The PDK used here is IHP SG13G2 with a modified .lib file: the timing, capacitance and power values were changed, while the .lef, .gds and wire RC files are unchanged. All results below are for the modified .lib, and differ from what the original PDK gives.

<file path="config.mk">
export PLATFORM = ihp-sg13g2
export DESIGN_NAME = micro_sequencer
export DESIGN_NICKNAME = d
export VERILOG_FILES = /design/src/rtl/mcu_pkg.sv /design/src/rtl/mdu_stall_timer.sv /design/src/rtl/micro_sequencer.sv
export SDC_FILE = /design/constraint.sdc
export NUM_CORES = 1
export LEC_CHECK = 0
export BUFFER_PORTS_ARGS = -buffer_cell sg13g2_buf_2
export CAP_MARGIN = 30
export CORE_ASPECT_RATIO = 0.75
export CORE_MARGIN = 18
export CORE_UTILIZATION = 40
export DETAILED_ROUTE_END_ITERATION = 16
export LIB_FILES = /design/modified/sg13g2_stdcell_typ_1p20V_25C.lib
export PLACE_DENSITY = 0.59
export SYNTH_ARGS = -nofsm -noshare
export SYNTH_HDL_FRONTEND = slang
export SYNTH_SLANG_ARGS = --single-unit
</file>
<file path="constraint.sdc">
create_clock -name clk -period 3.7 [get_ports clk]
set_input_delay 0.37 -clock clk [delete_from_list [all_inputs] [get_ports clk]]
set_output_delay 0.37 -clock clk [all_outputs]
set_load 0.01 [all_outputs]
</file>
<file path="src/rtl/mcu_pkg.sv">
// Shared constants for the microprogrammed MIPS control unit: microstate numbering,
// sequencing-field encodings and the next-microstate selection used by the sequencer.
package mcu_pkg;

    localparam int UPC_W = 5;
    localparam logic [UPC_W-1:0] FETCH_STATE = UPC_W'(0);
    localparam logic [UPC_W-1:0] EXC_STATE   = UPC_W'(31);

    localparam logic [1:0] SEQ_FETCH = 2'b00;
    localparam logic [1:0] SEQ_DISP1 = 2'b01;
    localparam logic [1:0] SEQ_DISP2 = 2'b10;
    localparam logic [1:0] SEQ_INCR  = 2'b11;

    typedef enum logic [1:0] {
        ST_RUN      = 2'd0,
        ST_WAIT_MDU = 2'd1,
        ST_EXC      = 2'd2
    } fsm_t;

    // Increment wraps in UPC_W bits, so the last ordinary microstate steps into EXC_STATE.
    function automatic logic [UPC_W-1:0] seq_target(
        input logic [1:0]       seq,
        input logic [UPC_W-1:0] cur,
        input logic [UPC_W-1:0] d1,
        input logic [UPC_W-1:0] d2
    );
        logic [UPC_W-1:0] t;
        t = FETCH_STATE;
        case (seq)
            SEQ_FETCH: t = FETCH_STATE;
            SEQ_DISP1: t = d1;
            SEQ_DISP2: t = d2;
            SEQ_INCR:  t = cur + UPC_W'(1);
            default:   t = FETCH_STATE;
        endcase
        return t;
    endfunction

endpackage

</file>
<file path="src/rtl/mdu_stall_timer.sv">
// Counts cycles spent waiting on the MDU; tc flags the last allowed wait cycle.
module mdu_stall_timer #(
    parameter int MAX_STALL = 64
) (
    input  logic clk,
    input  logic reset_n,
    input  logic clear,
    input  logic enable,
    output logic tc
);

    localparam int CW = (MAX_STALL > 2) ? $clog2(MAX_STALL) : 1;

    logic [CW-1:0] count_reg;

    assign tc = (count_reg == CW'(MAX_STALL - 1));

    // Saturates at the terminal count; the sequencer leaves WAIT_MDU on that cycle anyway.
    always_ff @(posedge clk or negedge reset_n) begin
        if (!reset_n) begin
            count_reg <= '0;
        end else if (clear) begin
            count_reg <= '0;
        end else if (enable && !tc) begin
            count_reg <= count_reg + CW'(1);
        end
    end

endmodule

</file>
<file path="src/rtl/micro_sequencer.sv">
// Micro-PC sequencer: picks the next microstate, stalls on multi-cycle MDU ops and
// converts undefined-instruction dispatches and MDU hangs into exception pulses.
module micro_sequencer
    import mcu_pkg::*;
#(
    parameter int MAX_STALL = 64,
    parameter int CNT_W     = 32
) (
    input  logic             clk,
    input  logic             reset_n,
    input  logic [1:0]       seq_ctrl,
    input  logic [UPC_W-1:0] dt1_next,
    input  logic [UPC_W-1:0] dt2_next,
    input  logic             mdu_wait,
    input  logic             mdu_done,
    output logic [UPC_W-1:0] upc,
    output logic             stall,
    output logic             exc_undef,
    output logic             exc_timeout,
    output logic             retire,
    output logic [CNT_W-1:0] retire_cnt
);

    fsm_t             state_reg, state_next;
    logic [UPC_W-1:0] upc_reg, upc_next;
    logic [1:0]       seq_hold_reg, seq_hold_next;
    logic             stall_reg, stall_next;
    logic             exc_undef_reg, exc_undef_next;
    logic             exc_timeout_reg, exc_timeout_next;
    logic             retire_reg, retire_next;
    logic [CNT_W-1:0] retire_cnt_reg, retire_cnt_next;

    logic             timer_clear, timer_en, timer_tc;
    logic             resolve;
    logic [1:0]       resolve_seq;
    logic [UPC_W-1:0] target;

    mdu_stall_timer #(
        .MAX_STALL (MAX_STALL)
    ) u_timer (
        .clk     (clk),
        .reset_n (reset_n),
        .clear   (timer_clear),
        .enable  (timer_en),
        .tc      (timer_tc)
    );

    // While stalled the held sequencing field is used, but dispatch inputs stay live.
    assign resolve_seq = (state_reg == ST_WAIT_MDU) ? seq_hold_reg : seq_ctrl;
    assign target      = seq_target(resolve_seq, upc_reg, dt1_next, dt2_next);

    always_comb begin
        state_next       = state_reg;
        upc_next         = upc_reg;
        seq_hold_next    = seq_hold_reg;
        exc_undef_next   = 1'b0;
        exc_timeout_next = 1'b0;
        retire_next      = 1'b0;
        retire_cnt_next  = retire_cnt_reg;
        timer_clear      = 1'b0;
        timer_en         = 1'b0;
        resolve          = 1'b0;

        case (state_reg)
            ST_RUN: begin
                if (mdu_wait) begin
                    seq_hold_next = seq_ctrl;
                    state_next    = ST_WAIT_MDU;
                    timer_clear   = 1'b1;
                end else begin
                    resolve = 1'b1;
                end
            end
            ST_WAIT_MDU: begin
                timer_en = 1'b1;
                if (mdu_done) begin
                    resolve = 1'b1;
                end else if (timer_tc) begin
                    exc_timeout_next = 1'b1;
                    upc_next         = EXC_STATE;
                    state_next       = ST_EXC;
                end
            end
            ST_EXC: begin
                upc_next   = FETCH_STATE;
                state_next = ST_RUN;
            end
            default: begin
                upc_next   = FETCH_STATE;
                state_next = ST_RUN;
            end
        endcase

        if (resolve) begin
            if (target == EXC_STATE) begin
                upc_next       = EXC_STATE;
                state_next     = ST_EXC;
                exc_undef_next = 1'b1;
            end else begin
                upc_next   = target;
                state_next = ST_RUN;
                // A held fetch (already in FETCH_STATE) is not a completed instruction.
                if (target == FETCH_STATE && upc_reg != FETCH_STATE) begin
                    retire_next     = 1'b1;
                    retire_cnt_next = retire_cnt_reg + CNT_W'(1);
                end
            end
        end

        stall_next = (state_next == ST_WAIT_MDU);
    end

    always_ff @(posedge clk or negedge reset_n) begin
        if (!reset_n) begin
            state_reg       <= ST_RUN;
            upc_reg         <= FETCH_STATE;
            seq_hold_reg    <= SEQ_FETCH;
            stall_reg       <= 1'b0;
            exc_undef_reg   <= 1'b0;
            exc_timeout_reg <= 1'b0;
            retire_reg      <= 1'b0;
            retire_cnt_reg  <= '0;
        end else begin
            state_reg       <= state_next;
            upc_reg         <= upc_next;
            seq_hold_reg    <= seq_hold_next;
            stall_reg       <= stall_next;
            exc_undef_reg   <= exc_undef_next;
            exc_timeout_reg <= exc_timeout_next;
            retire_reg      <= retire_next;
            retire_cnt_reg  <= retire_cnt_next;
        end
    end

    assign upc         = upc_reg;
    assign stall       = stall_reg;
    assign exc_undef   = exc_undef_reg;
    assign exc_timeout = exc_timeout_reg;
    assign retire      = retire_reg;
    assign retire_cnt  = retire_cnt_reg;

endmodule

</file>
<file path="ihp-sg13g2_excerpts/config.mk">
# Excerpt of ihp-sg13g2/config.mk
# A value set with ?= is a default, which the design's own settings replace.
export DONT_USE_CELLS += \
sg13g2_lgcp_1 \
sg13g2_sighold \
sg13g2_slgcp_1 \
sg13g2_dfrbp_2
export MIN_ROUTING_LAYER    ?= Metal2
export MAX_ROUTING_LAYER    ?= Metal5
</file>
<file path="ihp-sg13g2_excerpts/tech.lef">
# Excerpt of ihp-sg13g2/lef/sg13g2_tech.lef
LAYER Metal2
  TYPE ROUTING ;
  DIRECTION VERTICAL ;
  PITCH 0.48 ;
  WIDTH 0.20 ;
END Metal2
LAYER Metal3
  TYPE ROUTING ;
  DIRECTION HORIZONTAL ;
  PITCH 0.42 ;
  WIDTH 0.20 ;
END Metal3
LAYER Metal4
  TYPE ROUTING ;
  DIRECTION VERTICAL ;
  PITCH 0.48 ;
  WIDTH 0.20 ;
END Metal4
LAYER Metal5
  TYPE ROUTING ;
  DIRECTION HORIZONTAL ;
  PITCH 0.42 ;
  WIDTH 0.20 ;
END Metal5
# Excerpt of ihp-sg13g2/lef/sg13g2_stdcell.lef
SITE CoreSite
  CLASS CORE ;
  SIZE 0.48 BY 3.78 ;
END CoreSite
</file>
<file path="ihp-sg13g2_excerpts/setRC.tcl">
# Excerpt of ihp-sg13g2/setRC.tcl
# Resistance in kohm and capacitance in pF, per um of wire. Final timing uses extracted values instead.
set_layer_rc -layer Metal2 -resistance 2.53519E-03 -capacitance 1.69121E-04
set_layer_rc -layer Metal3 -resistance 1.54329E-03 -capacitance 1.82832E-04
set_layer_rc -layer Metal4 -resistance 6.31424E-04 -capacitance 1.66454E-04
set_layer_rc -layer Metal5 -resistance 6.84051E-04 -capacitance 8.57431E-05
set_wire_rc -signal -resistance 2.07259E-03 -capacitance 1.73072E-04
set_wire_rc -clock -resistance 2.48603E-03 -capacitance 1.44812E-04
</file>
<file path="ihp-sg13g2_excerpts/modified/cells.lib">
/* modified .lib: these are not the original PDK's values */
/* An excerpt, not the whole library; the values are the modified ones that the flow read. Cells:
   for some kinds of gate, the type with the most instances after synthesis (run 1). It also covers
   part of the worst setup path after synthesis (run 1). Some of that path's arcs have their delay
   table, with only the index points near the path's slews and loads. Of an arc's conditions, only
   those that set its delay on the path are kept. The other tables are samples, cut to their first
   index points. Everything else is left out. */
/* /design/modified/sg13g2_stdcell_typ_1p20V_25C.lib (modified) */
library (sg13g2_stdcell_typ_1p20V_25C) {
  delay_model : table_lookup;
  capacitive_load_unit (1,pf);
  leakage_power_unit : "1pW";
  time_unit : "1ns";
  voltage_unit : "1V";
  nom_voltage : 1.2;
  power_lut_template (POWER_7x7ds1) {
    variable_1 : input_transition_time;
    variable_2 : total_output_net_capacitance;
  }
  lu_table_template (TIMING_DELAY_7x7ds1) {
    variable_1 : input_net_transition;
    variable_2 : total_output_net_capacitance;
  }
  power_lut_template (passive_POWER_7x1ds1) {
    variable_1 : input_transition_time;
  }
  cell (sg13g2_a21oi_1) {
    area : 9.072;
    cell_leakage_power : 109.898;
    pin (Y) {
      direction : "output";
      function : "!((A1*A2)+B1)";
      max_capacitance : 0.3;
      timing () {
        related_pin : "A1";
        timing_sense : negative_unate;
        timing_type : combinational;
        cell_rise (TIMING_DELAY_7x7ds1) {
          index_1 ("0.0186, 0.0966");
          index_2 ("0.001, 0.0234, 0.039");
          values ( \
            "0.0492557, 0.187638, 0.282173", \
            "0.0762802, 0.22172, 0.3167" \
          );
        }
      }
    }
    pin (A1) {
      direction : "input";
      capacitance : 0.00355643;
    }
    pin (A2) {
      direction : "input";
      capacitance : 0.0035984;
    }
    pin (B1) {
      direction : "input";
      capacitance : 0.00339638;
    }
  }
  cell (sg13g2_and2_1) {
    area : 9.072;
    cell_leakage_power : 200.911;
    pin (X) {
      direction : "output";
      function : "(A*B)";
      max_capacitance : 0.3;
    }
    pin (A) {
      direction : "input";
      capacitance : 0.00322905;
    }
    pin (B) {
      direction : "input";
      capacitance : 0.00322087;
    }
  }
  cell (sg13g2_and3_2) {
    area : 12.7008;
    pin (X) {
      direction : "output";
      function : "(A*B*C)";
      max_capacitance : 0.6;
      timing () {
        related_pin : "B";
        timing_sense : positive_unate;
        timing_type : combinational;
        cell_rise (TIMING_DELAY_7x7ds1) {
          index_1 ("0.0966, 0.174, 0.3294");
          index_2 ("0.001, 0.0468");
          values ( \
            "0.239591, 0.378972", \
            "0.279987, 0.421665", \
            "0.343205, 0.490423" \
          );
        }
      }
    }
    pin (A) {
      direction : "input";
      capacitance : 0.00324416;
    }
    pin (B) {
      direction : "input";
      capacitance : 0.00320543;
    }
    pin (C) {
      direction : "input";
      capacitance : 0.00321036;
    }
  }
  cell (sg13g2_buf_2) {
    area : 9.072;
    cell_leakage_power : 261.425;
    pin (X) {
      direction : "output";
      function : "A";
      max_capacitance : 0.6;
    }
    pin (A) {
      direction : "input";
      capacitance : 0.00275022;
    }
  }
  cell (sg13g2_buf_4) {
    area : 14.5152;
    pin (X) {
      direction : "output";
      function : "A";
      max_capacitance : 1.2;
      timing () {
        related_pin : "A";
        timing_sense : positive_unate;
        timing_type : combinational;
        cell_rise (TIMING_DELAY_7x7ds1) {
          index_1 ("0.0186, 0.0966");
          index_2 ("0.001, 0.0936");
          values ( \
            "0.0630678, 0.13036", \
            "0.10018, 0.168525" \
          );
        }
      }
    }
    pin (A) {
      direction : "input";
      capacitance : 0.00388726;
    }
  }
  cell (sg13g2_dfrbpq_1) {
    area : 48.9888;
    cell_leakage_power : 694.302;
    pin (Q) {
      direction : "output";
      function : "IQ";
      max_capacitance : 0.3;
      timing () {
        related_pin : "CLK";
        timing_sense : non_unate;
        timing_type : rising_edge;
        cell_rise (TIMING_DELAY_7x7ds1) {
          index_1 ("0.0186, 0.0966");
          index_2 ("0.0234, 0.039");
          values ( \
            "0.21934, 0.262223", \
            "0.257105, 0.300103" \
          );
        }
      }
    }
    pin (CLK) {
      direction : "input";
      capacitance : 0.00252041;
      internal_power () {
        rise_power (passive_POWER_7x1ds1) {
          index_1 ("0.0186, 0.0966");
          values ( \
            "0.0122619, 0.0118332" \
          );
        }
      }
    }
    pin (D) {
      direction : "input";
      capacitance : 0.00129185;
    }
    pin (RESET_B) {
      direction : "input";
      capacitance : 0.00462886;
    }
    ff (IQ,IQN) {
      clear : "RESET_B'";
      clocked_on : "CLK";
      next_state : "D";
    }
  }
  cell (sg13g2_inv_1) {
    area : 5.4432;
    cell_leakage_power : 81.9042;
    pin (Y) {
      direction : "output";
      function : "!(A)";
      max_capacitance : 0.3;
      timing () {
        related_pin : "A";
        timing_sense : negative_unate;
        timing_type : combinational;
        cell_rise (TIMING_DELAY_7x7ds1) {
          index_1 ("0.0186, 0.0966");
          index_2 ("0.001, 0.0234, 0.039");
          values ( \
            "0.0185082, 0.0764072, 0.115323", \
            "0.0358501, 0.114641, 0.155108" \
          );
        }
      }
    }
    pin (A) {
      direction : "input";
      capacitance : 0.00355564;
    }
  }
  cell (sg13g2_mux2_1) {
    area : 18.144;
    cell_leakage_power : 197.071;
    pin (X) {
      direction : "output";
      function : "(!S*A0)+(S*A1)";
      max_capacitance : 0.3;
      timing () {
        related_pin : "A0";
        timing_sense : positive_unate;
        timing_type : combinational;
        cell_rise (TIMING_DELAY_7x7ds1) {
          index_1 ("0.0186, 0.0966, 0.174");
          index_2 ("0.001, 0.0234, 0.039");
          values ( \
            "0.074652, 0.141382, 0.183326", \
            "0.108209, 0.175254, 0.217289", \
            "0.131045, 0.198933, 0.241104" \
          );
        }
      }
    }
    pin (A0) {
      direction : "input";
      capacitance : 0.00350349;
    }
    pin (A1) {
      direction : "input";
      capacitance : 0.00363461;
    }
    pin (S) {
      direction : "input";
      capacitance : 0.00636339;
    }
  }
  cell (sg13g2_nand4_1) {
    area : 10.8864;
    cell_leakage_power : 125.453;
    pin (Y) {
      direction : "output";
      function : "!(A*B*C*D)";
      max_capacitance : 0.3;
      timing () {
        related_pin : "D";
        timing_sense : negative_unate;
        timing_type : combinational;
        cell_fall (TIMING_DELAY_7x7ds1) {
          index_1 ("0.0186, 0.0966");
          index_2 ("0.001, 0.0234");
          values ( \
            "0.102036, 0.320895", \
            "0.133817, 0.356682" \
          );
        }
      }
      internal_power () {
        related_pin : "D";
        rise_power (POWER_7x7ds1) {
          index_1 ("0.0186, 0.0966");
          index_2 ("0.001, 0.0234");
          values ( \
            "0.0035865, 0.00352889", \
            "0.00327579, 0.00340105" \
          );
        }
      }
    }
    pin (A) {
      direction : "input";
      capacitance : 0.00318684;
    }
    pin (B) {
      direction : "input";
      capacitance : 0.00334148;
    }
    pin (C) {
      direction : "input";
      capacitance : 0.00336227;
    }
    pin (D) {
      direction : "input";
      capacitance : 0.00332927;
    }
  }
  cell (sg13g2_nor2_1) {
    area : 7.2576;
    cell_leakage_power : 93.7036;
    pin (Y) {
      direction : "output";
      function : "!(A+B)";
      max_capacitance : 0.3;
    }
    pin (A) {
      direction : "input";
      capacitance : 0.0040441;
    }
    pin (B) {
      direction : "input";
      capacitance : 0.00388235;
    }
  }
  cell (sg13g2_nor3_2) {
    area : 16.3296;
    pin (Y) {
      direction : "output";
      function : "!(A+B+C)";
      max_capacitance : 0.6;
      timing () {
        related_pin : "A";
        timing_sense : negative_unate;
        timing_type : combinational;
        cell_rise (TIMING_DELAY_7x7ds1) {
          index_1 ("0.0966, 0.174");
          index_2 ("0.001, 0.0468");
          values ( \
            "0.14708, 0.4679", \
            "0.170151, 0.501592" \
          );
        }
      }
    }
    pin (A) {
      direction : "input";
      capacitance : 0.00766039;
    }
    pin (B) {
      direction : "input";
      capacitance : 0.00764989;
    }
    pin (C) {
      direction : "input";
      capacitance : 0.00741056;
    }
  }
  cell (sg13g2_o21ai_1) {
    area : 9.072;
    cell_leakage_power : 181.095;
    pin (Y) {
      direction : "output";
      function : "!((A1+A2)*B1)";
      max_capacitance : 0.3;
      timing () {
        related_pin : "A1";
        timing_sense : negative_unate;
        timing_type : combinational;
        cell_rise (TIMING_DELAY_7x7ds1) {
          index_1 ("0.0186, 0.0966");
          index_2 ("0.001, 0.0234, 0.039");
          values ( \
            "0.0655047, 0.219154, 0.324364", \
            "0.0934413, 0.250911, 0.356399" \
          );
        }
      }
    }
    pin (A1) {
      direction : "input";
      capacitance : 0.00310183;
    }
    pin (A2) {
      direction : "input";
      capacitance : 0.00307335;
    }
    pin (B1) {
      direction : "input";
      capacitance : 0.00295286;
    }
  }
  cell (sg13g2_or3_1) {
    area : 12.7008;
    cell_leakage_power : 149.965;
    pin (X) {
      direction : "output";
      function : "(A+B+C)";
      max_capacitance : 0.3;
      timing () {
        related_pin : "A";
        timing_sense : positive_unate;
        timing_type : combinational;
        cell_rise (TIMING_DELAY_7x7ds1) {
          index_1 ("0.0186, 0.0966, 0.174");
          index_2 ("0.001, 0.0234");
          values ( \
            "0.102645, 0.210193", \
            "0.167653, 0.275828", \
            "0.21185, 0.321762" \
          );
        }
      }
    }
    pin (A) {
      direction : "input";
      capacitance : 0.00267206;
    }
    pin (B) {
      direction : "input";
      capacitance : 0.00260346;
    }
    pin (C) {
      direction : "input";
      capacitance : 0.00247517;
    }
  }
  cell (sg13g2_xnor2_1) {
    area : 14.5152;
    cell_leakage_power : 206.453;
    pin (Y) {
      direction : "output";
      function : "!(A^B)";
      max_capacitance : 0.3;
      timing () {
        related_pin : "B";
        timing_sense : positive_unate;
        timing_type : combinational;
        when : "A";
        cell_fall (TIMING_DELAY_7x7ds1) {
          index_1 ("0.0966, 0.174, 0.3294");
          index_2 ("0.001, 0.0234");
          values ( \
            "0.091483, 0.173906", \
            "0.109778, 0.19322", \
            "0.136008, 0.221772" \
          );
        }
      }
      internal_power () {
        related_pin : "B";
        rise_power (POWER_7x7ds1) {
          index_1 ("0.0186, 0.0966");
          index_2 ("0.001, 0.0234");
          values ( \
            "0.00890922, 0.00887219", \
            "0.00853157, 0.00870813" \
          );
        }
      }
    }
    pin (A) {
      direction : "input";
      capacitance : 0.00635262;
    }
    pin (B) {
      direction : "input";
      capacitance : 0.00574979;
    }
  }
}
</file>
Results with the modified .lib:
-- Word level (Yosys, flattened, before mapping)
Cells that the tools add are included.
- $add $sub $neg: 3
- multipliers: 0
- div/mod/pow operators: 0
- magnitude comparators: 0
- eq/ne operators: 10
- shifts and indexed selects: 0
- mux-type cells: 29
- bitwise gates (word level): 1
- reductions and logical operators: 11
- operators with widths (kind ; number):
    32-bit by 1-bit adder with 32-bit output, second input constant ; 1
    5-bit 2-to-1 mux ; 4
    5-bit one-hot mux with 4 select lines ; 1
    1-bit 2-to-1 mux ; 13
    2-bit 2-to-1 mux ; 6
    6-bit 2-to-1 mux ; 2
    5-bit one-hot mux with 2 select lines ; 1
    6-bit by 1-bit adder with 6-bit output, second input constant ; 1
    2-bit by 1-bit == test with 1-bit output, second input constant ; 3
    6-bit == test, second input constant ; 1
    3-bit AND reduction ; 2
    5-bit by 1-bit adder with 5-bit output, second input constant ; 1
    5-bit == test, second input constant ; 1
    5-bit logical NOT ; 1
    5-bit nonzero test ; 1
    2-bit == test, second input constant ; 2
    2-bit logical NOT ; 2
    2-bit one-hot mux with 2 select lines ; 1
    3-bit by 2-bit inequality test with 1-bit output, second input constant ; 1
    3-bit inequality test, second input constant ; 1
    1-bit logical AND ; 2
    2-bit inequality test, second input constant ; 1
    1-bit one-hot mux with 2 select lines ; 1
    2-bit AND reduction ; 1
    other kinds (3) ; 3
- register bits after elaboration: 51
- latch bits: 0
- bits in writable memories: 0
- bits in read-only memories: 0
- input bits: 16
- logic and storage cells: 63
- memories: 0

-- Longest topological paths before layout
Gate-level depths: netlist (run 1).
- word-level depth: 9
- depth in mapped cells: 9

-- By module
From an unflattened synthesis (run 1), not the netlist that was laid out.
- cell total of the unflattened synthesis: 268
- area, all modules: 4708.1 µm²
- modules (own cells, without submodules) (module ; instances ; cells an instance ; area an instance (µm²) ; sequential area each (µm²)):
    micro_sequencer ; 1 ; 237 ; 4174.7 ; 2155.5
    mdu_stall_timer ; 1 ; 31 ; 533.4 ; 293.9

-- Least setup slack after synthesis (run 1)
No wires, ideal clock.
- path type: flip-flop to flip-flop
- start point: reg retire_cnt_reg[0], in the netlist retire_cnt[0]
- end point: reg retire_cnt_reg[24], in the netlist retire_cnt[24]
- data arrival time: 1.914 ns
- required time: 3.580 ns
- path slack: 1.665 ns
- stages on the path, launching flop included: 10
- path buffers: 2
- clock period less this slack: 2.035 ns
- path through: dfrbpq_1 -> and3_2 -> and3_1 -> buf_2 -> nand2_1 -> nor3_2 -> and3_1 -> buf_4 -> nand4_1 -> xnor2_1
- longest elaborated chain between the ends: 1
- ends and longest elaborated chain (what ; line ; source):
    from (decl) ; micro_sequencer.sv:31 ; logic [CNT_W-1:0] retire_cnt_reg, retire_cnt_next;
    from (signal assigned) ; micro_sequencer.sv:131 ; retire_cnt_reg <= retire_cnt_next;
    32-bit by 1-bit adder with 32-bit output ; micro_sequencer.sv:105 ; retire_cnt_next = retire_cnt_reg + CNT_W'(1);
Every way passes these cells.
A chain may end at the register's enable or synchronous reset.

-- The excerpt's cells in the synthesized netlist (run 1)
- instances and area (cell type ; number ; area of all instances (µm²)):
    dfrbpq_1 ; 50 ; 2449.4
    xnor2_1 ; 35 ; 508.0
    nand4_1 ; 30 ; 326.6
    and2_1 ; 20 ; 181.4
    nor2_1 ; 13 ; 94.3
    inv_1 ; 12 ; 65.3
    o21ai_1 ; 10 ; 90.7
    mux2_1 ; 6 ; 108.9
    a21oi_1 ; 6 ; 54.4
    buf_2 ; 4 ; 36.3
    nor3_2 ; 1 ; 16.3
    buf_4 ; 1 ; 14.5
    and3_2 ; 1 ; 12.7
    or3_1 ; 1 ; 12.7
    other types (16) ; 55 ; 582.4
    all cells ; 245 ; 4554.1

-- Slew, load and delay along the worst setup path after synthesis (run 1)
No wires, ideal clock.
- path type: flip-flop to flip-flop
- launch clock arrival: 0.0000 ns
- arcs (cell type ; pins ; transitions ; input slew (ns) ; fanout ; load capacitance (pF) ; arc delay (ns) ; arrival at the output (ns)):
    dfrbpq_1 ; CLK -> Q ; rise -> rise ; 0.0000 ; 5 ; 0.0263 ; 0.2183 ; 0.2183
    and3_2 ; B -> X ; rise -> rise ; 0.1136 ; 3 ; 0.0102 ; 0.2765 ; 0.4948
    and3_1 ; C -> X ; rise -> rise ; 0.0758 ; 1 ; 0.0028 ; 0.2033 ; 0.6981
    buf_2 ; A -> X ; rise -> rise ; 0.0516 ; 10 ; 0.0347 ; 0.1103 ; 0.8083
    nand2_1 ; B -> Y ; rise -> fall ; 0.0722 ; 2 ; 0.0118 ; 0.1243 ; 0.9327
    nor3_2 ; A -> Y ; fall -> rise ; 0.1074 ; 7 ; 0.0241 ; 0.3128 ; 1.2454
    and3_1 ; B -> X ; rise -> rise ; 0.3040 ; 1 ; 0.0040 ; 0.2994 ; 1.5449
    buf_4 ; A -> X ; rise -> rise ; 0.0665 ; 9 ; 0.0312 ; 0.1080 ; 1.6529
    nand4_1 ; D -> Y ; rise -> fall ; 0.0439 ; 1 ; 0.0057 ; 0.1588 ; 1.8117
    xnor2_1 ; B -> Y ; fall -> fall ; 0.1380 ; 1 ; 0.0013 ; 0.1024 ; 1.9141
- data arrival time: 1.9141 ns
- required time: 3.5796 ns
- path slack: 1.6655 ns

Results with the modified .lib:
==> flow_summary.json, run 1 <==
{
  "synthMuxAreaShare": 0.02390,
  "achievable-frequency_ghz": 0.3931,
  "floorplan.die.height_microns": 128.4,
  "post_drt_via_cell_ratio": 6.055,
  "pwr-share-clk": 0.178,
  "final_core_util": 0.4759,
  "final.period_utilization": 0.6876,
  "post-dp-hpwl_microns": 6394,
  "most-common-layout-cells": "buf_2, dfrbpq_1, xnor2_1",
  "internal-power_mw": 1.204,
  "number_of_nets_in_the_synthesized_netlist": 261,
  "clkSlewWorstSetupHoldPaths_ns": 0.04,
  "worst_ep_arrival_time_ns": 2.63,
  "mappedNetlistArea_sq_um": 4554,
  "clkSinkCount": 50,
  "timing.critical_path.to_type": "flip-flop",
  "holdCritStartpoint": "retire_cnt[31]$_DFFE_PN0P_",
  "clockRootBuffer": "buf_4",
  "placement.cell_area_sq_um": 5120,
  "multi_input_comb_area_sq_um": 1960,
  "diode_count": 0,
  "first_pass_grt_wire_length_microns": 13400,
  "clk-insertion-delay-late_ns": 0.21,
  "setup-violations-final": 0,
  "num_rows": 24,
  "timing.final.max_slew_violations": 0,
  "hold_viol_final": 0,
  "main_combinational_cell_family_by_area_after_synthesis": "simple AND/OR/NAND/NOR gates",
  "layout.filler_cells": 671,
  "slew_headroom": 0.7734,
  "p_sw_frac": 0.2182,
  "syn_avg_cell_area_sq_um": 18.59,
  "number_of_buffers_added_by_the_clock_tree_synthesis_step": 9,
  "leakagePower_nw": 530.6,
  "timing.rr.start": "stall$_DFF_PN0_",
  "register_area_sq_um": 2449,
  "synthTopCellsByArea": "dfrbpq_1, xnor2_1, nand4_1",
  "clock-skew-final_ns": 0.006583,
  "die_area_sq_um": 20440,
  "final_net_count": 338,
  "synthSimpleGateAreaFrac": 0.2251,
  "maxCapViolations": 0,
  "synth-xor-area-share": 0.1275,
  "timing.critical_path.fanout_max": 8,
  "avgRoutedWirePerCell_microns": 25.37,
  "grt_antenna_before_repair": 0,
  "remaining_overflow_grt": 0,
  "critPathKind": "flip-flop to flip-flop",
  "power.density_cell_area_nw_per_um2": 290.3,
  "post-route-cell-area_sq_um": 5305,
  "design.portCount": 57,
  "netlist.top_cell.by_area": "dfrbpq_1",
  "netlist.area_leader.share": 0.5378,
  "drive_above_1_share": 0.2331,
  "dpl.cell_count": 311,
  "initial_utilization": 0.4085,
  "totalNegativeSetupSlack_ns": 0,
  "core_region_area_sq_um": 11150,
  "dominantRegCellSynth": "dfrbpq_1",
  "post_layout_nonfiller_instances": 326,
  "holdCritPathClass": "flip-flop to flip-flop",
  "tritoncts": "done",
  "synth_compound_gate_area_share": 0.05378,
  "number_of_global_route_vias_before_repair": 2148,
  "largest_register_ff_count": 32,
  "pin_count_of_the_biggest_net_entering_global_routing": 9,
  "cp_data_required_time_ns": 3.79,
  "vdd_drop_max_uv": 8495,
  "cts.htree.levels": 3,
  "die_w_microns": 159.2,
  "num_tap_cells": 0,
  "gates_resized_cts_repair": 0,
  "worstSetupStartpointType": "flip-flop",
  "syn-instance-count": 245,
  "detailroute.via_count": 1974,
  "final_common_cell": "buf_2",
  "power.share.combinational": 0.195,
  "drtIter0Drc": 108,
  "postCtsHoldBufs": 0,
  "final_period_minus_worst_setup_slack_ns": 2.544,
  "drt_pre_antenna_iters": 4,
  "power_switching_uw": 336.0,
  "residual_drc": 0,
  "synthToLayoutAreaGrowth_pct": 16.49,
  "drt.antenna.violating_nets": 0,
  "totalWireLength_microns": 8270,
  "cts.path.max_buffers": 2,
  "cts_setup_buffers": 0,
  "synth.distinct_cells": 30,
  "gp_congestion": 0.4846,
  "power.share.sequential": 0.627,
  "transition_time_at_the_pin_with_the_least_slew_margin_ns": 0.5681,
  "outcome": "complete, no violations",
  "ys_ff_latch": 50,
  "fanout_violations": 0,
  "numPortBuffers": 56,
  "yosysWarningCount": 1,
  "grt_use_total": 0.05854,
  "grt_setup_unrepaired": "no",
  "ys_seq_area_frac": 0.5378,
  "crit_path_start": "stall$_DFF_PN0_"
}
## through the flow
step           total power, mW  hold slack, ns  setup WS (ns)
2_1_floorplan            1.160          0.2764          1.665
3_3_place_gp             1.276          0.2627          1.201
3_5_place_dp             1.278          0.2707          1.188
4_1_cts                  1.550          0.2825          1.172
5_1_grt                  1.608          0.2984         0.9634
6_report                 1.540          0.2775          1.156
## path summary, 6_finish.rpt
kind | end | slack [ns] | cells after the start
worst min register to register | retire_cnt[31]$_DFFE_PN0P_ | 0.28 | 1
worst max-delay path | retire_cnt[7]$_DFFE_PN0P_ | 1.16 | 9
min in group asynchronous | exc_undef$_DFF_PN0_ | 0.36 | 1
worst min-delay path | retire_cnt[31]$_DFFE_PN0P_ | 0.28 | 1
worst max register to register | retire_cnt[7]$_DFFE_PN0P_ | 1.16 | 9
max in group asynchronous | retire_cnt[9]$_DFFE_PN0P_ | 2.70 | 4
## cell usage after synthesis, types with 4 or more instances
master,instances
a21oi_1,6
o21ai_1,10
xnor2_1,35
and3_1,4
nand2_1,10
xor2_1,5
nand3_1,9
buf_2,4
mux2_1,6
nand2b_1,5
nand4_1,30
buf_1,4
and2_1,20
nor2_1,13
inv_1,12
dfrbpq_1,50
a221oi_1,5
## cells by family (layout without fill, tap and decap cells)
family                 count (synthesis)  after routing
AO/OA/AOI/OAI                         23             23
AND/OR/NAND/NOR                      105            105
flip-flops                            50             50
multiplexers                           6              6
XOR/XNOR                              40             40
buffers and inverters                 21            102
## worst max-delay path: stages, from the launching register on
cell and delay, ns:
dfrbpq_1 0.23, nor2b_1 0.37, o21ai_1 0.29, mux2_1 0.18, a21o_1 0.17, nor4_2 0.45
buf_1 0.23, buf_1 0.18, nand4_1 0.21, xnor2_1 0.13
## power groups by stage
stage	Sequential, mW	Combinational, mW	Clock (mW)
3_5_place_dp	0.976	0.302	0
2_1_floorplan	0.971	0.189	0
5_1_grt	0.974	0.332	0.302
4_1_cts	0.966	0.303	0.281
3_3_place_gp	0.976	0.300	0
6_report	0.965	0.300	0.275
## routing by layer
layer / track usage / wire length (microns) / vias to the layer above
Metal1: - / - / 1057
Metal2: 0.1365 / 4268 / 898
Metal3: 0.1023 / 3935 / 17
Metal4: 0 / 63 / 2
Metal5: 0 / 2 / -
## area by class of cell
cell class	instances	area share
clock buffer	15	0.03488
sequential	50	0.4617
timing repair buffer	75	0.1218
multi-input combinational	174	0.3694
inverter	12	0.01231
No activity file was read; power rests on OpenSTA's default activity.
==> inputs of run 2 (changes only) <==
--- a/config.mk
+++ b/config.mk
@@ -12,7 +12,7 @@
 export CORE_UTILIZATION = 40
 export DETAILED_ROUTE_END_ITERATION = 16
 export LIB_FILES = /design/modified/sg13g2_stdcell_typ_1p20V_25C.lib
-export PLACE_DENSITY = 0.59
+export PLACE_DENSITY = 0.62
 export SYNTH_ARGS = -nofsm -noshare
 export SYNTH_HDL_FRONTEND = slang
 export SYNTH_SLANG_ARGS = --single-unit
==> constraint.sdc (replaced) <==
create_clock -name clk -period 2.3 [get_ports clk]
set_input_delay 0.23 -clock clk [delete_from_list [all_inputs] [get_ports clk]]
set_output_delay 0.23 -clock clk [all_outputs]
set_load 0.01 [all_outputs]
Results with the modified .lib:
==> run 2 against run 1 <==
Against the previous run:
- worst setup slack worse by 0.94 ns
- sequential share of layout area down 0.72 points
- non-clock buffer count up 11
- die area stayed put
- via count is 3.9% higher
- register-to-register slack worse by 0.94 ns
- total power is 63% higher
- worst hold slack worse by 0.046 ns
- clock power increased by 61%
- clock skew fell by 0.0036 ns
- critical path type unchanged
- largest cell class unchanged
==> flow_summary.json, run 2 (same netlist as run 1, synthesis figures left out) <==
{
  "holdCritPathClass": "input port to async pin",
  "totalWireLength_microns": 8709,
  "gp_congestion": 0.4836,
  "remaining_overflow_grt": 0,
  "outcome": "complete, no violations",
  "achievable-frequency_ghz": 0.4790,
  "leakagePower_nw": 530.6,
  "timing.critical_path.to_type": "flip-flop",
  "grt_antenna_before_repair": 0,
  "post-dp-hpwl_microns": 6693,
  "fanout_violations": 0,
  "floorplan.die.height_microns": 128.4,
  "post_drt_via_cell_ratio": 6.086,
  "timing.final.max_slew_violations": 0,
  "design.portCount": 57,
  "final_period_minus_worst_setup_slack_ns": 2.088,
  "critPathKind": "flip-flop to flip-flop",
  "number_of_buffers_added_by_the_clock_tree_synthesis_step": 9,
  "rr_endpoint": "retire_cnt[28]$_DFFE_PN0P_",
  "power.density_cell_area_nw_per_um2": 464.9,
  "postCtsHoldBufs": 0,
  "cts.path.max_buffers": 2,
  "num_rows": 24,
  "most-common-layout-cells": "buf_2, dfrbpq_1, xnor2_1",
  "totalNegativeSetupSlack_ns": 0,
  "clkSinkCount": 50,
  "num_tap_cells": 0,
  "clkSlewWorstSetupHoldPaths_ns": 0.04,
  "pin_count_of_the_biggest_net_entering_global_routing": 9,
  "cp_slowest_cell": "and4_1",
  "final_common_cell": "buf_2",
  "clockRootBuffer": "buf_4",
  "total_power_mw": 2.505,
  "number_of_global_route_vias_before_repair": 2157,
  "r2r_slack_ns": 0.21,
  "worst_ep_arrival_time_ns": 2.18,
  "slowest_delay_ns": 0.31,
  "hold_viol_final": 0,
  "residual_drc": 0,
  "largest_register_ff_count": 32,
  "crit_path_cell_trace": "and4_1 -> and2_2 -> nand3_1 -> nor3_2 -> buf_2 -> and3_2 -> buf_1 -> nand4_1 -> xnor2_1",
  "r2r_cells": 9,
  "final.period_utilization": 0.9076,
  "drt.antenna.violating_nets": 0,
  "timing.critical_path.fanout_max": 5,
  "worstSetupStartpointType": "flip-flop",
  "clk-insertion-delay-late_ns": 0.20,
  "first_pass_grt_wire_length_microns": 13560,
  "drtIter0Drc": 90,
  "cp_data_required_time_ns": 2.39,
  "placement.cell_area_sq_um": 5157,
  "tritoncts": "done",
  "avgRoutedWirePerCell_microns": 25.84,
  "drive_above_1_share": 0.2344,
  "transition_time_at_the_pin_with_the_least_slew_margin_ns": 0.3529,
  "diode_count": 0,
  "clock-skew-final_ns": 0.002936,
  "setup-violations-final": 0,
  "post_layout_nonfiller_instances": 337,
  "detailroute.via_count": 2051,
  "die_area_sq_um": 20440,
  "initial_utilization": 0.4085,
  "drt_pre_antenna_iters": 4,
  "timing.rr.start": "retire_cnt[7]$_DFFE_PN0P_",
  "grt_use_total": 0.05888,
  "vdd_drop_max_uv": 12620,
  "slew_headroom": 0.8592,
  "maxCapViolations": 0,
  "crit_path_start": "retire_cnt[7]$_DFFE_PN0P_",
  "dpl.cell_count": 316,
  "numPortBuffers": 56,
  "core_region_area_sq_um": 11150,
  "die_w_microns": 159.2,
  "synthToLayoutAreaGrowth_pct": 18.33,
  "final_net_count": 349,
  "grt_setup_unrepaired": "no",
  "cts.htree.levels": 3,
  "post-route-cell-area_sq_um": 5389
}
## run 2: cell count changes in the layout (fill, tap and decap cells not counted)
cell / delta
and3_1: -1
buf_2: +2
and3_2: +1
buf_1: +9
## run 2: layout make-up
type / count / area (sq um)
multi-input cells: 174 / 1960
clock buffers: 15 / 185.1
inverters: 12 / 65.32
repair buffers: 86 / 729.4
fillers: 653 / 5759
flip-flops and latches: 50 / 2449
## run 2: metal layers
metal	routed length, microns	GRT usage
Metal4	145	0
Metal3	3979	0.09595
Metal2	4583	0.1470
Metal5	0	0
## run 2: per-stage QoR
stage                       util  setup slack [ns]  hold slack, ns
after floorplan                -            0.2655          0.2764
after detailed placement  0.4626           0.09015          0.2732
final                     0.4834            0.2125          0.2311
after global routing      0.4834           0.06402          0.2197
after global placement    0.4626            0.1422          0.2621
after CTS                 0.4792           0.05422          0.2246
## run 2: how the worst max path moves through the flow
stage,end,slack (ns),cells after the start
after floorplan,retire_cnt[24]$_DFFE_PN0P_,0.27,9
after global placement,retire_cnt[28]$_DFFE_PN0P_,0.14,8
after detailed placement,retire_cnt[28]$_DFFE_PN0P_,0.09,8
after CTS,retire_cnt[30]$_DFFE_PN0P_,0.05,8
after global routing,retire_cnt[30]$_DFFE_PN0P_,0.06,9
final,retire_cnt[28]$_DFFE_PN0P_,0.21,9
## run 2: power breakdown
group          total, mW  internal (mW)  switching [mW]
Sequential          1.55           1.46          0.0917
Clock              0.442          0.256           0.186
Combinational      0.509          0.231           0.279
## run 2: repair_timing
| action | 4_1_cts | 5_1_grt |
|---|---|---|
| setup buffers | 0 | 6 |
| setup endpoints to repair | 0 | 7 |
| resized for setup | 0 | 1 |
## run 2: critical path, delay by kind of cell, from the launching register on
kind | cells | cell delay, ns
and+or+nand+nor | 6 | 1.40
xor gates and xnor gates | 1 | 0.11
buffers and inverters | 2 | 0.24
DFF | 1 | 0.22
==> inputs of run 3 (changes only) <==
--- a/config.mk
+++ b/config.mk
@@ -7,12 +7,14 @@
 export LEC_CHECK = 0
 export BUFFER_PORTS_ARGS = -buffer_cell sg13g2_buf_2
 export CAP_MARGIN = 30
+export CELL_PAD_IN_SITES_DETAIL_PLACEMENT = 0
+export CELL_PAD_IN_SITES_GLOBAL_PLACEMENT = 1
 export CORE_ASPECT_RATIO = 0.75
 export CORE_MARGIN = 18
 export CORE_UTILIZATION = 40
 export DETAILED_ROUTE_END_ITERATION = 16
 export LIB_FILES = /design/modified/sg13g2_stdcell_typ_1p20V_25C.lib
-export PLACE_DENSITY = 0.62
+export PLACE_DENSITY = 0.75
 export SYNTH_ARGS = -nofsm -noshare
 export SYNTH_HDL_FRONTEND = slang
 export SYNTH_SLANG_ARGS = --single-unit
Results with the modified .lib:
==> run 3 against run 2 <==
Against the previous run:
- fmax rose by 0.55%
- total power fell by 0.20%
- worst hold slack got worse by 0.0069 ns
- clock power barely moved
- combinational power barely moved
- largest power group unchanged
==> flow_summary.json, run 3 (same netlist as run 1, synthesis figures left out) <==
{
  "number_of_global_route_vias_before_repair": 2166,
  "remaining_overflow_grt": 0,
  "first_pass_grt_wire_length_microns": 13510,
  "final_net_count": 347,
  "cts_setup_buffers": 0,
  "totalNegativeSetupSlack_ns": 0,
  "post_layout_nonfiller_instances": 335,
  "dpl.cell_count": 320,
  "drive_above_1_share": 0.2299,
  "avgRoutedWirePerCell_microns": 25.44,
  "rr_endpoint": "retire_cnt[30]$_DFFE_PN0P_",
  "post-dp-hpwl_microns": 6712,
  "slew_headroom": 0.8577,
  "drt.antenna.violating_nets": 0,
  "achievable-frequency_ghz": 0.4817,
  "fin_worst_hold_slack_ns": 0.2242,
  "power.density_cell_area_nw_per_um2": 465.6,
  "vdd_drop_max_uv": 3909,
  "numPortBuffers": 56,
  "most-common-layout-cells": "buf_2, dfrbpq_1, xnor2_1",
  "num_rows": 24,
  "leakagePower_nw": 524.0,
  "cts.htree.levels": 3,
  "worstSetupStartpointType": "flip-flop",
  "holdCritPathClass": "input port to flip-flop",
  "initial_utilization": 0.4085,
  "timing.rr.start": "retire_cnt[5]$_DFFE_PN0P_",
  "final.period_utilization": 0.9026,
  "worst_ep_arrival_time_ns": 2.17,
  "post_drt_via_cell_ratio": 6.012,
  "detailroute.via_count": 2014,
  "fanout_violations": 0,
  "clk-insertion-delay-late_ns": 0.21,
  "core_region_area_sq_um": 11150,
  "timing.critical_path.to_type": "flip-flop",
  "hold_viol_final": 0,
  "grt_use_total": 0.05873,
  "number_of_buffers_added_by_the_clock_tree_synthesis_step": 9,
  "r2r_slack_ns": 0.22,
  "design.portCount": 57,
  "critPathKind": "flip-flop to flip-flop",
  "timing.final.max_slew_violations": 0,
  "timing.hold.worst_endpoint": "seq_hold_reg[0]$_DFFE_PN0P_",
  "timing.critical_path.fanout_max": 6,
  "transition_time_at_the_pin_with_the_least_slew_margin_ns": 0.3569,
  "holdCritStartpoint": "seq_ctrl[0]",
  "hold_path_depth": 2,
  "die_w_microns": 159.2,
  "drtIter0Drc": 105,
  "tritoncts": "done",
  "diode_count": 0,
  "die_area_sq_um": 20440,
  "r2r_cells": 8,
  "gates_resized_cts_repair": 0,
  "layout.filler_cells": 680,
  "grt_setup_unrepaired": "no",
  "cp_data_required_time_ns": 2.39,
  "final_period_minus_worst_setup_slack_ns": 2.076,
  "clockRootBuffer": "buf_4",
  "clock-skew-final_ns": 0.005014,
  "totalWireLength_microns": 8522,
  "outcome": "complete, no violations",
  "clkSinkCount": 50,
  "final_core_util": 0.4818,
  "maxCapViolations": 0,
  "final_common_cell": "buf_2",
  "residual_drc": 0,
  "gp_congestion": 0.4844,
  "cts.path.max_buffers": 2,
  "largest_register_ff_count": 32,
  "synthToLayoutAreaGrowth_pct": 17.93,
  "pin_count_of_the_biggest_net_entering_global_routing": 9,
  "setup-violations-final": 0,
  "clkSlewWorstSetupHoldPaths_ns": 0.04,
  "floorplan.die.height_microns": 128.4,
  "drt_pre_antenna_iters": 4,
  "placement.cell_area_sq_um": 5186,
  "num_tap_cells": 0,
  "post-route-cell-area_sq_um": 5371,
  "grt_antenna_before_repair": 0,
  "postCtsHoldBufs": 0
}
[run 3: changes by cell type in the layout (fill, tap and decap cells not counted)]
cell and change:
buf_2 -2
[run 3: final cells by class]
| type | count | area, sq um | share of cell area |
|---|---|---|---|
| Sequential cell | 50 | 2449 | 0.4561 |
| Multi-Input combinational cell | 174 | 1960 | 0.3649 |
| Timing Repair Buffer | 84 | 711.2 | 0.1324 |
| Clock buffer | 15 | 185.1 | 0.03446 |
| Inverter | 12 | 65.32 | 0.01216 |
[run 3: critical path: stages, from the launching register on]
cell	delay, ns
dfrbpq_1	0.23
and4_1	0.27
and2_2	0.22
nand3_1	0.21
nor3_2	0.24
and3_2	0.36
buf_1	0.13
nand4_1	0.19
xnor2_1	0.11
[run 3: how the worst max path moves through the flow]
stage	to	cells past startpoint	slack, ns	start
after floorplan	retire_cnt[24]$_DFFE_PN0P_	9	0.27	retire_cnt[0]$_DFFE_PN0P_
after global placement	retire_cnt[25]$_DFFE_PN0P_	8	0.28	retire_cnt[6]$_DFFE_PN0P_
after detailed placement	retire_cnt[30]$_DFFE_PN0P_	8	0.17	retire_cnt[5]$_DFFE_PN0P_
after CTS	retire_cnt[30]$_DFFE_PN0P_	8	0.17	retire_cnt[6]$_DFFE_PN0P_
after global routing	retire_cnt[30]$_DFFE_PN0P_	8	0.03	retire_cnt[6]$_DFFE_PN0P_
final	retire_cnt[30]$_DFFE_PN0P_	8	0.22	retire_cnt[5]$_DFFE_PN0P_
[run 3: per-stage QoR]
step | setup WS, ns | power [mW]
floorplan | 0.2655 | 1.866
global placement | 0.2825 | 2.076
detailed placement | 0.1743 | 2.077
CTS | 0.1691 | 2.513
global route | 0.03077 | 2.607
finish | 0.2240 | 2.500
[run 3: routing by layer]
| metal | vias up | GRT usage | wire length, microns |
|---|---|---|---|
| Metal1 | 1076 | - | - |
| Metal2 | 916 | 0.1372 | 4266 |
| Metal3 | 22 | 0.1025 | 4206 |
| Metal4 | 0 | 0 | 50 |
| Metal5 | - | 0 | 0 |
[run 3: report_power, final]
| part | total [mW] | internal [mW] | switching (mW) |
|---|---|---|---|
| combinational | 0.506 | 0.232 | 0.274 |
| sequential | 1.55 | 1.46 | 0.0895 |
| clock | 0.443 | 0.256 | 0.187 |
| total | 2.50 | 1.95 | 0.550 |
